--- src/rtl/serial_mac_nibble.sv ---
// Nibble-serial multiply/accumulate tile: operands stream in INW bits at a time,
// a shift-add engine forms the product, and the result streams out OUTW bits at a time.
module serial_mac_nibble #(
    parameter int OPW  = 8,
    parameter int INW  = 4,
    parameter int OUTW = 8
) (
    input  logic            clk,
    input  logic            reset_n,
    input  logic            in_valid,
    input  logic [INW-1:0]  in_data,
    input  logic            signed_mode,
    input  logic            acc_mode,
    output logic [OUTW-1:0] out_data,
    output logic            out_valid,
    output logic            busy
);

    localparam int RESW = 2 * OPW;
    localparam int NIN  = RESW / INW;
    localparam int NOUT = RESW / OUTW;
    localparam int CW   = $clog2(RESW + 1);

    localparam logic [CW-1:0] IN_LAST   = CW'(NIN - 1);
    localparam logic [CW-1:0] MULT_LAST = CW'(OPW - 1);
    localparam logic [CW-1:0] OUT_LAST  = CW'(NOUT - 1);

    typedef enum logic [1:0] {LOAD, MULT, FIN, OUT} state_t;

    state_t state, state_next;

    logic [CW-1:0]   cnt;
    logic [RESW-1:0] load_sr;
    logic [RESW-1:0] load_word;
    logic [OPW-1:0]  op_a, op_b;
    logic [RESW-1:0] mcand;
    logic [OPW:0]    mplier;
    logic [RESW-1:0] partial, partial_next;
    logic [RESW-1:0] acc, acc_next;
    logic [RESW-1:0] out_sr, out_shift;
    logic            smode, amode, neg;
    logic            accept, last_in, mult_done, out_done;

    // Widened by one bit so the most negative operand keeps its true magnitude.
    function automatic logic [OPW:0] magnitude(input logic [OPW-1:0] v, input logic is_signed);
        logic signed [OPW:0] ext;
        ext = is_signed ? {v[OPW-1], v} : {1'b0, v};
        return (ext < 0) ? $unsigned(-ext) : $unsigned(ext);
    endfunction

    function automatic logic [RESW-1:0] apply_sign(input logic [RESW-1:0] mag, input logic negate);
        logic signed [RESW-1:0] s;
        s = signed'(mag);
        return negate ? $unsigned(-s) : mag;
    endfunction

    assign load_word    = {load_sr[RESW-INW-1:0], in_data};
    assign op_a         = load_word[RESW-1:OPW];
    assign op_b         = load_word[OPW-1:0];
    assign accept       = in_valid && (state == LOAD);
    assign last_in      = accept && (cnt == IN_LAST);
    assign mult_done    = (state == MULT) && (cnt == MULT_LAST);
    assign out_done     = (state == OUT) && (cnt == OUT_LAST);
    assign partial_next = mplier[0] ? partial + mcand : partial;
    assign acc_next     = amode ? acc + apply_sign(partial, neg) : apply_sign(partial, neg);
    assign out_shift    = out_sr << OUTW;

    always_ff @(posedge clk or negedge reset_n) begin
        if (!reset_n) state <= LOAD;
        else          state <= state_next;
    end

    always_comb begin
        state_next = state;
        busy       = 1'b1;
        case (state)
            LOAD: begin
                busy = 1'b0;
                if (last_in) state_next = MULT;
            end
            MULT:    if (mult_done) state_next = FIN;
            FIN:     state_next = OUT;
            OUT:     if (out_done) state_next = LOAD;
            default: state_next = LOAD;
        endcase
    end

    // Control, accumulator and output port: cleared by reset.
    always_ff @(posedge clk or negedge reset_n) begin
        if (!reset_n) begin
            cnt       <= '0;
            smode     <= 1'b0;
            amode     <= 1'b0;
            acc       <= '0;
            out_data  <= '0;
            out_valid <= 1'b0;
        end else begin
            case (state)
                LOAD: begin
                    if (accept) begin
                        if (cnt == '0) begin
                            smode <= signed_mode;
                            amode <= acc_mode;
                        end
                        cnt <= last_in ? '0 : cnt + CW'(1);
                    end
                end
                MULT: cnt <= mult_done ? '0 : cnt + CW'(1);
                FIN: begin
                    acc       <= acc_next;
                    out_data  <= acc_next[RESW-1 -: OUTW];
                    out_valid <= 1'b1;
                    cnt       <= '0;
                end
                OUT: begin
                    if (out_done) begin
                        out_valid <= 1'b0;
                        out_data  <= '0;
                        cnt       <= '0;
                    end else begin
                        out_data <= out_shift[RESW-1 -: OUTW];
                        cnt      <= cnt + CW'(1);
                    end
                end
                default: cnt <= '0;
            endcase
        end
    end

    // Datapath registers: every value is rewritten before it is consumed.
    always_ff @(posedge clk) begin
        if (accept) load_sr <= load_word;
        if (last_in) begin
            mcand   <= RESW'(magnitude(op_a, smode));
            mplier  <= magnitude(op_b, smode);
            partial <= '0;
            neg     <= smode & (op_a[OPW-1] ^ op_b[OPW-1]);
        end else if (state == MULT) begin
            partial <= partial_next;
            mcand   <= mcand << 1;
            mplier  <= mplier >> 1;
        end
        if (state == FIN)      out_sr <= acc_next;
        else if (state == OUT) out_sr <= out_shift;
    end

endmodule
--- config.mk ---
export PLATFORM = asap7
export DESIGN_NAME = serial_mac_nibble
export DESIGN_NICKNAME = d
export VERILOG_FILES = /design/src/rtl/serial_mac_nibble.sv
export SDC_FILE = /design/constraint.sdc
export NUM_CORES = 1
export LEC_CHECK = 0
export BUFFER_PORTS_ARGS = -buffer_cell BUFx2_ASAP7_75t_R
export CAP_MARGIN = 20
export CORE_AREA = 1 1 14.9 15.1
export CORNER = BC
export CTS_CLUSTER_DIAMETER = 25
export CTS_CLUSTER_SIZE = 20
export DETAILED_ROUTE_END_ITERATION = 6
export DIE_AREA = 0 0 15.9 16.1
export GPL_TIMING_DRIVEN = 0
export HOLD_SLACK_MARGIN = 10.0
export PLACE_DENSITY_LB_ADDON = 0.1
export SLEW_MARGIN = 20
export SYNTH_ARGS = -nofsm -noshare
export SYNTH_HDL_FRONTEND = slang
export SYNTH_SLANG_ARGS = --single-unit
--- constraint.sdc ---
# times in ps, capacitances in fF
create_clock -name clk -period 370 [get_ports clk]
set_input_delay 37 -clock clk [delete_from_list [all_inputs] [get_ports clk]]
set_output_delay 37 -clock clk [all_outputs]
set_load 2 [all_outputs]
## Word level (Yosys, flattened, before mapping)

Index checks and enable logic that the tools add are counted.

- Add/subtract/negate cells: 6
- Order comparisons: 2
- Equality and inequality tests: 10
- Multiplexer cells: 26
- Bitwise operators: 2
- Reductions and logical operators: 12

Operators by type and width:

| cell | number |
|---|---|
| 9-bit 2-to-1 mux | 8 |
| 16-bit adder | 2 |
| 16-bit 2-to-1 mux | 2 |
| 8-bit 2-to-1 mux | 3 |
| 5-bit 2-to-1 mux | 4 |
| 5-bit case mux with 4 select lines | 1 |
| 9-bit by 1-bit < comparator with 1-bit output, second input constant | 2 |
| 9-bit negation | 2 |
| 16-bit negation | 1 |
| 8-bit case mux with 2 select lines | 1 |
| 2-bit != test, second input constant | 4 |
| 2-bit case mux with 4 select lines | 1 |
| 2-bit 2-to-1 mux | 3 |
| 3-bit AND reduction | 2 |
| 5-bit by 1-bit adder with 5-bit output, second input constant | 1 |
| 5-bit by 1-bit equality test with 1-bit output, second input constant | 1 |
| 5-bit by 2-bit equality test with 1-bit output, second input constant | 1 |
| 5-bit by 3-bit equality test with 1-bit output, second input constant | 1 |
| 5-bit logical NOT | 1 |
| 2-bit equality test, second input constant | 2 |
| 1-bit logical AND | 4 |
| 2-bit AND reduction | 2 |
| 2-bit nonzero test | 2 |
| 2-bit by 1-bit equality test with 1-bit output, second input constant | 1 |
| 5 further kinds | 6 |

- Flip-flop bits (word level): 96
- Output and inout bits: 10
- Logic and storage cells: 72

## Logic depth before layout (Yosys ltp)

Gate-level depths: netlist (run 1).

- Word-level depth: 6
- Gate-level depth with buffers: 16
- Depth with buffers taken out: 13

## Worst setup path before layout (run 1)

Ideal clock, no wire load.

- Kind: reg-to-reg
- From: reg neg
- To: reg out_data[7]
- Library setup time: 14.7 ps
- Arrival time: 380.0 ps
- Required time: 355.3 ps
- Path slack: -24.7 ps
- Stages on the path, launching flop included: 17
- Path buffers: 3
- Clock period less this slack: 394.7 ps
- Cells stage by stage: DFFHQNx1 > BUFx3 > BUFx3 > BUFx2 > NOR2x1 > XNOR2x2 > FAx1 > FAx1 > INVx1 > MAJx2 > AND3x1 > OA211x2 > OA211x2 > OA21x2 > XNOR2x1 > OR3x1 > AO31x2

- Word-level cells in the longest chain between the ends: 4

Ends and longest elaborated chain:

| element | line | source |
|---|---|---|
| start: declaration | 41 | `logic smode, amode, neg;` |
| start signal: assignment | 137 | `neg <= smode & (op_a[OPW-1] ^ op_b[OPW-1]);` |
| 16-bit 2-to-1 mux (*) | 54 | `return negate ? $unsigned(-s) : mag;` |
| 16-bit adder | 65 | `assign acc_next = amode ? acc + apply_sign(partial, neg) : apply_sign(partial, neg);` |
| 16-bit 2-to-1 mux (*) | 65 |  |
| 8-bit case mux with 2 select lines (*) | 98 | `case (state)` |
| end signal: assignment | 111 | `out_data <= acc_next[RESW-1 -: OUTW];` |
| end signal: assignment | 121 | `out_data <= out_shift[RESW-1 -: OUTW];` |
| end: declaration | 14 | `output logic [OUTW-1:0] out_data,` |

Every way passes the cells marked *; elsewhere a longest branch is shown, timed or not.
A chain may end at the register's enable or synchronous reset.

## Worst setup path after layout (run 1)

- From: reg neg
- To: reg acc[14]

- Word-level cells in the longest chain between the ends: 3

Ends and longest elaborated chain:

| element | line | source |
|---|---|---|
| 16-bit 2-to-1 mux (*) | 54 |  |
| 16-bit adder | 65 |  |
| 16-bit 2-to-1 mux (*) | 65 |  |
| end signal: assignment | 110 | `acc <= acc_next;` |
| end: declaration | 39 | `logic [RESW-1:0] acc, acc_next;` |

Marked as above.

==> results by group, run 1 <==
Synthesis
  • Seq/Total Area, Yosys: 28.6%
  • Cell taking the most area after synthesis: DFFHQNx1
  • Synth top area cells: DFFHQNx1 17%, DFFASRHQNx1 12%, XNOR2x2 10%, AO21x1 6.9%, AND2x2 4.4%
  • Asr flop ratio synth: 35.4%
  • Unique cell type count in the Yosys netlist: 45
  • Yosys Warn Count: 1
  • Area share of the largest cell type after synthesis: 16.7%
  • Most used DFF post-synth: DFFHQNx1
  • Synth Cell Area: 108 sq um
  • Cells after Synth: between 800 and 900
  • Syn_area_per_cell: 0.130 sq um
  • #FFs+latches synth: 96

Critical path
  • Kind of critical path: flip-flop to flip-flop
  • R2R Setup Slk: 9 ps
  • Worst path max stage delay: 42 ps
  • Crit path DAT: 400 ps
  • FF-to-FF End: acc[14]
  • Worst reg2reg path startpoint: neg
  • Crit path from: neg
  • CP Cell Sequence: BUFx6f > BUFx12f > NOR2x2 > XNOR2x2 > FAx1 > BUFx3 > MAJx2 > MAJx2 > OR5x1 > AO221x1 > AO21x2 > OA211x2 > AOI211x1 > OA222x2
  • R2R cell count: 14
  • Critical path's most frequent cell: MAJx2
  • Crit path required time: 409 ps
  • Crit start category: flip-flop
  • Crit-path max FO: 10
  • CP max-delay cell: DFFHQNx1
  • Worst setup endpoint: acc[14]
  • Critical path capture point type: flip-flop

Timing
  • Setup TNS: 0 ps
  • Final slew viol count: 0
  • Post-Route Skew: 5.72 ps
  • Final hold vios: 0
  • Final setup viols: 0
  • Hold_ws: between 10 and 15 ps
  • Fmax: 2.77 GHz
  • RSZ-0062 raised after global routing: no
  • Worst rel slew slack: 62.0%
  • Fin crit share: 97.6%
  • Tmin final: 361 ps
  • Measured slew at the worst slew-check pin: roughly 120 ps

Finish
  • Fraction of layout cells with a size suffix above 1: 42.9%
  • # nets final: about 900
  • Syn-to-layout area delta: 8.68%
  • Antenna cells: 0
  • Design Area, Final: 118 sq um
  • Final cell count without fillers: 1,020
  • # fillers: 1,016

Placed design
  • Routability congestion estimate: 0.562
  • Placed Cells: 989
  • DP Wirelength: 1680 um
  • Number of buffers added on ports: 18
  • Cell Area, Placed: 114 sq um

Clock network
  • Sinks on Clock Net: 96
  • Root buf cell: BUFx4
  • Worst skew pair latency: between 50 and 60 ps
  • Clock slew at reported path FFs: between 20 and 30 ps
  • CTS tree: built
  • Num CTS Buffers: 9
  • CTS Buffer Depth: 2
  • H-Tree Depth: 3

GRT
  • Global routing's busiest layer: M2
  • Vias in the first global route: 7,028
  • Gr usage total: a little over a tenth
  • Pin count of the biggest net entering global routing: 35
  • GR Layer Usage M2: between 20% and 30%
  • Overflow after GRT: 0
  • Global-route wire length before repair: about 3500 um
  • Grt M4 use: between 1.5 and 2%
  • M3 usage: approximately 22%

Drt
  • Final WL: 2210 um
  • M3 wire length: 1150 um
  • Detail Route Antenna Nets: 0
  • WL M4: 168 um
  • Vias: 7,749
  • Via/cell ratio: 7.60
  • DR pass1 iterations: 4
  • Initial DRC count: 145
  • Average wire per standard cell: around 2.2 um
  • Residual DRC: 0
  • Wire length on M2: 861 um

Floorplan
  • IO Pins: 19
  • Core Area: 190 sq um
  • Die area: 256 sq um
  • Die H: 16.1 um
  • Die width: 15.9 um
  • Standard-cell rows: 51
  • Initial Util: 56.9%

Worst hold path
  • Hold Path Class: input pin to asynchronous set/reset pin

Outcome
  • Status: completed

Job
  • Number of max-cap violations: 0
## synthesized netlist by cell type, drive strengths merged (4+ instances only)
cell type  number
OR2            21
INV            70
OA211          37
NOR2           34
AND4            9
DFFHQN         62
NAND2          36
NAND3           4
OR4             7
MAJ            20
XNOR2          74
OR5             6
AO222           7
XOR2           28
AND2           55
AOI21          17
OA22            7
BUF            61
AOI211          4
AND3           28
OA21           23
AO21           87
OR3            48
OAI21          11
AO31            6
AO22           10
DFFASRHQN      34
AO32            8
## how the worst min path moves through the flow
stage	start	end	slack (ps)	cells after the start
2_1_floorplan	reset_n	acc[0]	20	0
4_1_cts	in_data[1]	load_sr[1]	11	3
6_report	reset_n	cnt[1]	10	2
3_3_place_gp	out_sr[7]	out_sr[7]	38	1
5_1_grt	in_data[3]	load_sr[3]	10	3
3_5_place_dp	out_sr[7]	out_sr[7]	38	1
## logic make-up (layout without fill, tap and decap cells)
group           after synthesis  count (layout)  share of synthesized area (%)
simple gates                251             251                           21.1
compound gates              232             232                           24.8
buf+inv                     131             180                           7.32
xor+xnor                    102             102                           15.2
flops                        96              96                           28.6
fa+ha+maj                    23              23                           2.99
other cells                   1              34                         0.0404
## metrics by stage
| stage | util (%) | setup WS, ps |
|---|---|---|
| final | 61.8 | 8.78 |
| after global placement | 60.1 | -30.3 |
| after global routing | 61.8 | 0.938 |
| after floorplan | - | -7.30 |
| after CTS | 61.7 | 2.34 |
| after detailed placement | 60.1 | -33.0 |
## critical path, delay by kind of cell (launching register included)
family	cells	cell delay [ps]
compound gates	5	117
xor+xnor	1	25
fa+ha+maj	3	67
buf+inv	3	51
flops	1	42
simple gates	2	43
## routing by layer
metal | share of wire (%) | up-vias
M1 | - | 2999
M2 | 39 | 4328
M3 | 52 | 394
M4 | 7.6 | 28
M5 | 1.5 | 0
M6 | 0 | 0
M7 | 0 | -
## cell type report
cell class | instances | area (sq um) | share of cell area [%]
Tie cell | 34 | 1.49 | 1.26
Timing Repair Buffer | 34 | 2.57 | 2.18
Buffer | 60 | 5.10 | 4.33
Clock buffer | 9 | 0.919 | 0.780
Tap cell | 102 | 2.97 | 2.53
Multi-Input combinational cell | 608 | 69.4 | 59.0
Inverter | 70 | 3.06 | 2.60
Sequential cell | 96 | 31.0 | 26.3
Clock inverter | 7 | 1.20 | 1.02
## layout by cell type (no fill, tap or decap), types with 28 or more instances in the layout
master / instances
BUFx2: 76
OA211x2: 37
XOR2x2: 28
NAND2x1: 36
XNOR2x2: 69
INVx1: 70
DFFASRHQNx1: 34
AO21x1: 85
AND3x1: 28
AND2x2: 55
NOR2x1: 33
TIEHIx1: 34
DFFHQNx1: 62
OR3x1: 48
## registers in the layout, summed over array words and instances, names as in the netlist
| register | count |
|---|---|
| smode | 1 |
| acc | 16 |
| partial | 16 |
| mcand | 16 |
| amode | 1 |
| neg | 1 |
| out_data | 8 |
| cnt | 5 |
| out_valid | 1 |
| mplier | 9 |
| out_sr | 8 |
| load_sr | 12 |
| state | 2 |
## timing repair
| item | CTS | global route |
|---|---|---|
| hold buffers | 10 | 0 |
| endpoints found under the setup margin | 10 | 8 |
| pin swaps | 4 | 5 |
| gates resized for setup | 5 | 2 |
| setup buffers | 3 | 3 |
| endpoints found under the hold margin | 41 | 0 |
Power of run 1 is not shown: default switching activity piles up to over one toggle a cycle in this logic, so the estimate is an artifact.
==> run 2: changes to the inputs <==
--- a/config.mk
+++ b/config.mk
@@ -5,14 +5,15 @@
 export SDC_FILE = /design/constraint.sdc
 export NUM_CORES = 1
 export LEC_CHECK = 0
+export ABC_AREA = 1
 export BUFFER_PORTS_ARGS = -buffer_cell BUFx2_ASAP7_75t_R
 export CAP_MARGIN = 20
-export CORE_AREA = 1 1 14.9 15.1
+export CORE_AREA = 1 1 14.8 15
 export CORNER = BC
-export CTS_CLUSTER_DIAMETER = 25
+export CTS_CLUSTER_DIAMETER = 5
 export CTS_CLUSTER_SIZE = 20
 export DETAILED_ROUTE_END_ITERATION = 6
-export DIE_AREA = 0 0 15.9 16.1
+export DIE_AREA = 0 0 15.8 16
 export GPL_TIMING_DRIVEN = 0
 export HOLD_SLACK_MARGIN = 10.0
 export PLACE_DENSITY_LB_ADDON = 0.1
==> run 2 against run 1 <==
  * Clock skew decreased by 1.0 ps
  * Wire length decreased by 6.1%
  * Register-to-register slack improved by 8 ps
  * Utilization decreased by 1.2 points
==> results by group, run 2 <==
Outcome
  • Status: completed

Power and ir drop
  • Switch Pwr: 0.00175 W
  • Leak pwr: approximately 69 nW
  • Clock share of power: 7.3%
  • Combinational share of power: between 70% and 80%
  • Flop pwr share: 21.7%
  • Post-layout power: 0.00366 W
  • Net Sw Frac: 48.0%
  • VDD IR-drop max: approximately 7800 uV
  • Internal Power: around 0.0019 W
  • Pwr dens: 31,800 nW/um^2

Finish
  • Commonest non-fill, non-tap cells in the layout: 132 x INVx1, 100 x NOR2x1, 97 x AO21x1
  • Syn-to-layout area delta: 7.93%
  • Fraction of layout cells with a size suffix above 1: 26.5% (-16 points)
  • Most common library cell in the layout ignoring fill and taps: INVx1
  • # nets final: 962 (+4.0%)
  • Biggest regs: acc x16, mcand x16, partial x16
  • Antenna cells: 0 (unchanged)

Critical path
  • Crit path required time: 407 ps (-2 ps)
  • Kind of critical path: flip-flop to flip-flop
  • CP top delay family: simple AND/OR/NAND/NOR gates
  • FF-to-FF End: out_data[5]
  • R2R cell count: 14 (unchanged)
  • Worst path max stage delay: 40 ps (about the same)
  • Worst reg2reg path startpoint: neg
  • Crit-path max FO: 9 (-1)
  • Crit start category: flip-flop
  • Worst Path Buf+Inv: 2 (-1)
  • CP max-delay cell: DFFHQNx1
  • Critical path capture point type: flip-flop
  • Crit path DAT: 389 ps (-11 ps)
  • CP Cell Sequence: BUFx4f > INVx2 > AND2x2 > AO22x1 > FAx1 > FAx1 > NAND3x1 > AOI21x1 > NAND3x1 > AOI21x1 > NOR2x1 > AND2x2 > NOR2x1 > OAI21x1
  • R2R Setup Slk: 17 ps (+8 ps)

Synthesis
  • Most common cell in the netlist: INVx1
  • Unique cell type count in the Yosys netlist: 41 (-8.9%)
  • Yosys Warn Count: 1 (unchanged)
  • Cell taking the most area after synthesis: DFFHQNx1
  • Post-synth top cells: 132 x INVx1, 100 x NOR2x1, 97 x AO21x1
  • Syn_area_per_cell: 0.121 sq um (-6.3%)
  • Area share of the largest cell type after synthesis: 17.0% (+0.27 points)
  • Cells after Synth: 878 (+5.0%)
  • #FFs+latches synth: 96 (unchanged)
  • Asr flop ratio synth: 35.4% (unchanged)
  • Seq/Total Area, Yosys: 29.0% (+0.46 points)
  • Most used DFF post-synth: DFFHQNx1
  • Synth Cell Area: 107 sq um (-1.6%)
  • Synth top area cells: DFFHQNx1 17%, DFFASRHQNx1 12%, NOR2x1 8.2%, OAI21x1 8.0%, AO21x1 8.0%

Timing
  • Tmin final: 353 ps (-8.46 ps)
  • Final slew viol count: 0 (unchanged)
  • Setup TNS: 0 ps (unchanged)
  • Final setup viols: 0 (unchanged)
  • Fmax: 2.83 GHz (+2.4%)
  • Worst rel slew slack: 60.5% (-1.5 points)
  • Hold_ws: 11.4 ps (+1.38 ps)
  • Post-Route Skew: 4.71 ps (-1.01 ps)
  • RSZ-0062 raised after global routing: no
  • Measured slew at the worst slew-check pin: 126 ps (+4.91 ps)
  • Final hold vios: 0 (unchanged)
  • Fin crit share: 95.3% (-2.3 points)
  • PnR worst setup slack: 17.2 ps (+8.46 ps)

GRT
  • Global-route wire length before repair: 3390 um (-3.0%)
  • M3 usage: 22.0% (-0.33 points)
  • GR Layer Usage M2: 24.0% (-1.1 points)
  • Overflow after GRT: 0 (unchanged)
  • Pin count of the biggest net entering global routing: 35 (unchanged)
  • Global routing's busiest layer: M2
  • Vias in the first global route: 7,066 (+0.54%)
  • Gr usage total: 10.3% (-0.32 points)
  • Grt M4 use: 1.46% (-0.15 points)

Drt
  • Detail Route Antenna Nets: 0 (unchanged)
  • Residual DRC: 0 (unchanged)
  • Initial DRC count: 189 (+30%)
  • DR pass1 iterations: 4 (unchanged)
  • Final WL: 2080 um (-6.1%)
  • Average wire per standard cell: 1.97 um (-9.4%)
  • Vias: 7,451 (-3.8%)
  • Via/cell ratio: 7.05 (-7.2%)

Placed design
  • Routability congestion estimate: 0.606 (+7.7%)
  • Dpl ws: 23.7 ps (+56.8 ps)
  • DP Wirelength: 1680 um (-0.14%)
  • Number of buffers added on ports: 18 (unchanged)

Floorplan
  • Die area: 253 sq um (-1.2%)
  • Initial Util: 56.2% (-0.68 points)
  • Die H: 16 um (-0.62%)
  • IO Pins: 19 (unchanged)
  • Standard-cell rows: 51 (unchanged)
  • Die width: 15.8 um (-0.63%)
  • Core Area: 190 sq um (-0.39%)

Clock network
  • Root buf cell: BUFx4
  • Sinks on Clock Net: 96 (unchanged)
  • CTS tree: built
  • Num CTS Buffers: 9 (unchanged)
  • Worst skew pair latency: 51 ps (-2 ps)
  • Gates resized, CTS repair: 0 (-5)
  • CTS hold repair buffers: 10 (unchanged)
  • H-Tree Depth: 3 (unchanged)
  • Setup Buffers After CTS: 0 (-3)
  • Clock slew at reported path FFs: 23 ps (-4 ps)
  • CTS Buffer Depth: 2 (unchanged)

Worst hold path
  • Hold Path Class: input pin to asynchronous set/reset pin

Job
  • Number of max-cap violations: 0 (unchanged)
==> run 2: changes by cell type after synthesis, sizes merged, moves of 31 or more <==
cell,previous run,this run
OAI21,11,73
AOI21,17,48
OA211,37,4
INV,70,137
OR3,48,1
OA21,23,54
NOR2,34,110
XNOR2,74,13
==> run 2: cell type report <==
type	count	area (sq um)
Inverter	137	6.07
Tie cell	34	1.49
Sequential cell	96	31.0
Timing Repair Buffer	28	2.04
Clock buffer	13	1.74
Fill cell	1059	74.5
Buffer	36	3.22
Multi-Input combinational cell	608	66.3
Tap cell	102	2.97
Clock inverter	3	0.262
==> run 2: per-layer routing <==
layer	up-vias	routed length, um
M7	-	0
M6	0	0
M5	0	33
M4	30	126
M3	311	1090
M2	4150	825
M1	2960	-
==> run 2: cell families (layout without fill, tap and decap cells) <==
kind of cell	count (synthesis)	count (layout)	share of synthesized area [%]
AO/OA/AOI/OAI	297	297	29.5
XOR/XNOR	51	51	7.67
adder cells (fa/ha/maj)	8	8	1.19
buffers and inverters	173	217	8.71
flip-flops	96	96	29.0
other	1	34	0.0410
AND/OR/NAND/NOR	252	252	23.8
==> run 2: worst max path at each step <==
stage | startpoint | to | slack [ps] | cells past startpoint
after floorplan | neg | acc[13] | 51 | 14
after detailed placement | neg | out_data[5] | 24 | 14
after global placement | neg | out_data[5] | 27 | 14
final | neg | out_data[5] | 17 | 14
after CTS | neg | out_data[5] | 19 | 14
after global routing | neg | out_data[5] | 5 | 14
==> run 2: power by group through the flow <==
stage | clock network (W) | registers, W | logic, W
floorplan | 0 | 0.000793 | 0.00235
global placement | 0 | 0.000810 | 0.00256
detailed placement | 0 | 0.000812 | 0.00258
CTS | 0.000269 | 0.000795 | 0.00259
global route | 0.000280 | 0.000806 | 0.00270
finish | 0.000267 | 0.000795 | 0.00260
==> run 2: through the flow <==
stage / std cells / utilization (%) / instance area [sq um]
6_report: 1057 / 60.7 / 115
5_1_grt: 1057 / 60.7 / 115
4_1_cts: 1057 / 60.7 / 115
3_5_place_dp: 1031 / 59.2 / 112
3_3_place_gp: 1031 / 59.2 / 112
2_1_floorplan: 911 / - / 108
(Power assumes the default switching activity.)
==> run 3: changes to the inputs <==
--- a/config.mk
+++ b/config.mk
@@ -6,14 +6,14 @@
 export NUM_CORES = 1
 export LEC_CHECK = 0
 export ABC_AREA = 1
-export BUFFER_PORTS_ARGS = -buffer_cell BUFx2_ASAP7_75t_R
 export CAP_MARGIN = 20
-export CORE_AREA = 1 1 14.8 15
+export CORE_AREA = 1 1 14.7 14.9
 export CORNER = BC
 export CTS_CLUSTER_DIAMETER = 5
 export CTS_CLUSTER_SIZE = 20
 export DETAILED_ROUTE_END_ITERATION = 6
-export DIE_AREA = 0 0 15.8 16
+export DIE_AREA = 0 0 15.7 15.9
+export DONT_BUFFER_PORTS = 1
 export GPL_TIMING_DRIVEN = 0
 export HOLD_SLACK_MARGIN = 10.0
 export PLACE_DENSITY_LB_ADDON = 0.1
==> run 3 against run 2 <==
  * Global-route usage rose by 0.11 points
  * Design area about the same
  * Non-clock buffer count decreased by 8
  * Critical path type unchanged
==> results by group, run 3 (same netlist as run 2, synthesis figures left out) <==
Clock network
  • Worst skew pair latency: 52 ps (about the same)
  • H-Tree Depth: 3 (unchanged)
  • CTS Buffer Depth: 2 (unchanged)
  • Clock slew at reported path FFs: 25 ps (+2 ps)
  • CTS tree: built
  • Gates resized, CTS repair: 0 (unchanged)
  • Sinks on Clock Net: 96 (unchanged)
  • Root buf cell: BUFx4
  • Num CTS Buffers: 9 (unchanged)
  • Setup Buffers After CTS: 0 (unchanged)

Drt
  • WL M4: 113 um (-10%)
  • M3 wire length: 1150 um (+5.2%)
  • Via/cell ratio: 7.07 (+0.30%)
  • Detail Route Antenna Nets: 0 (unchanged)
  • DR pass1 iterations: 3 (-1)
  • Final WL: 2070 um (-0.58%)
  • Vias: 7,417 (-0.46%)
  • Initial DRC count: 95 (-50%)
  • Wire length on M2: 780 um (-5.5%)
  • Average wire per standard cell: 1.97 um (+0.18%)
  • Residual DRC: 0 (unchanged)

Timing
  • Final setup viols: 0 (unchanged)
  • RSZ-0062 raised after global routing: no
  • Setup TNS: 0 ps (unchanged)
  • Final hold vios: 0 (unchanged)
  • Final slew viol count: 0 (unchanged)
  • Measured slew at the worst slew-check pin: 124 ps (-2.03 ps)
  • PnR worst setup slack: 22.8 ps (+5.57 ps)
  • Fmax: 2.88 GHz (+1.6%)
  • Post-Route Skew: 5.12 ps (+0.414 ps)
  • Worst rel slew slack: 61.1% (+0.63 points)
  • Tmin final: 347 ps (-5.57 ps)
  • Hold_ws: 13.2 ps (+1.76 ps)
  • Fin crit share: 93.8% (-1.5 points)

Placed design
  • DP Wirelength: 1680 um (+0.17%)
  • Routability congestion estimate: 0.571 (-5.7%)
  • Dpl ws: 26.3 ps (+2.58 ps)
  • Number of buffers added on ports: 0 (-18)
  • Cell Area, Placed: 111 sq um (-1.2%)

Worst hold path
  • WHS Endpoint: cnt[0]
  • WHS Path Cells: 4
  • Hold Path Class: input pin to flip-flop
  • Worst hold start: in_valid

GRT
  • Vias in the first global route: 7,024 (-0.59%)
  • Pin count of the biggest net entering global routing: 35 (unchanged)
  • Gr usage total: 10.4% (+0.11 points)
  • Overflow after GRT: 0 (unchanged)
  • Global-route wire length before repair: 3330 um (-1.7%)

Finish
  • Most common library cell in the layout ignoring fill and taps: INVx1
  • Design Area, Final: 115 sq um (about the same)
  • Antenna cells: 0 (unchanged)
  • # nets final: 954 (-0.83%)
  • Syn-to-layout area delta: 7.84% (about the same)
  • Fraction of layout cells with a size suffix above 1: 25.9% (-0.62 points)
  • # fillers: 1,010 (-4.6%)
  • FF/Latch Area: 31.0 sq um (unchanged)
  • Biggest regs: acc x16, mcand x16, partial x16
  • Commonest non-fill, non-tap cells in the layout: 132 x INVx1, 100 x NOR2x1, 97 x AO21x1
  • Final Core Density: 61.1% (+0.43 points)
  • Area of the multi-input gates: 66.3 sq um (unchanged)

Outcome
  • Status: completed

Critical path
  • FF-to-FF End: acc[7]
  • Worst reg2reg path startpoint: neg
  • Kind of critical path: flip-flop to flip-flop
  • Crit path DAT: 385 ps (-5 ps)
  • R2R cell count: 13 (-1)
  • R2R Setup Slk: 23 ps (+6 ps)
  • Crit start category: flip-flop
  • Crit path required time: 407 ps (about the same)
  • Crit-path max FO: 9 (unchanged)
  • Critical path capture point type: flip-flop

Floorplan
  • IO Pins: 19 (unchanged)
  • Die H: 15.9 um (-0.62%)
  • Core Area: 188 sq um (-0.78%)
  • Die width: 15.7 um (-0.63%)
  • Initial Util: 56.7% (+0.44 points)
  • Standard-cell rows: 51 (unchanged)
  • Die area: 250 sq um (-1.3%)

Power and ir drop
  • Pwr dens: 32,000 nW/um^2 (+0.61%)
  • Leak pwr: 69.0 nW (about the same)
  • VDD IR-drop max: 7890 uV (+0.60%)

Job
  • Number of max-cap violations: 0 (unchanged)
==> run 3: critical path: stages, from the launching register on <==
cell and delay (ps):
DFFHQNx1 40, BUFx4f 21, INVx2 24, AND2x2 26
AO22x1 27, FAx1 34, FAx1 30, NAND3x1 30
AOI21x1 18, NAND2x1 14, AOI21x1 12, XOR2x2 26
OA21x2 17, AO21x1 12
==> run 3: where the power goes <==
group / switching [W] / leakage, nW / internal [W]
Clock: 0.000147 / 1.97 / 0.000146
Sequential: 0.000143 / 13.5 / 0.000652
Combinational: 0.00146 / 53.5 / 0.00112
Total: 0.00175 / 69.0 / 0.00192
==> run 3: metal layers <==
layer,up-vias,GRT usage [%],part of all wire (%)
M3,259,24.6,56
M1,2943,-,-
M7,-,0,0
M4,24,1.87,5.5
M5,0,1.43,1.1
M6,0,0,0
M2,4191,21.6,38
==> run 3: layout make-up <==
class | instances | area share, %
multi-input combinational | 608 | 57.7
clock buffer | 12 | 1.66
timing repair buffer | 20 | 1.27
sequential | 96 | 26.9
inverter | 137 | 5.28
buffer | 36 | 2.80
clock inverter | 4 | 0.495
tie | 34 | 1.29
tap | 102 | 2.59
==> run 3: worst max path at each step <==
stage               from          end  slack, ps  cells past startpoint
CTS                  neg  out_data[5]         23                     14
global route         neg      acc[13]         10                     14
floorplan            neg      acc[13]         51                     14
finish               neg       acc[7]         23                     13
global placement     neg  out_data[5]         28                     14
detailed placement   neg  out_data[5]         26                     14
==> run 3: metrics by stage <==
step / instances / power, W
global route: 1049 / 0.00380
finish: 1049 / 0.00368
global placement: 1013 / 0.00334
floorplan: 911 / 0.00314
CTS: 1047 / 0.00368
detailed placement: 1013 / 0.00337
==> run 3: repair_timing <==
item / 4_1_cts / 5_1_grt
endpoints found under the hold margin: 45 / 3
hold buffers: 18 / 2
endpoints found under the setup margin: 0 / 0
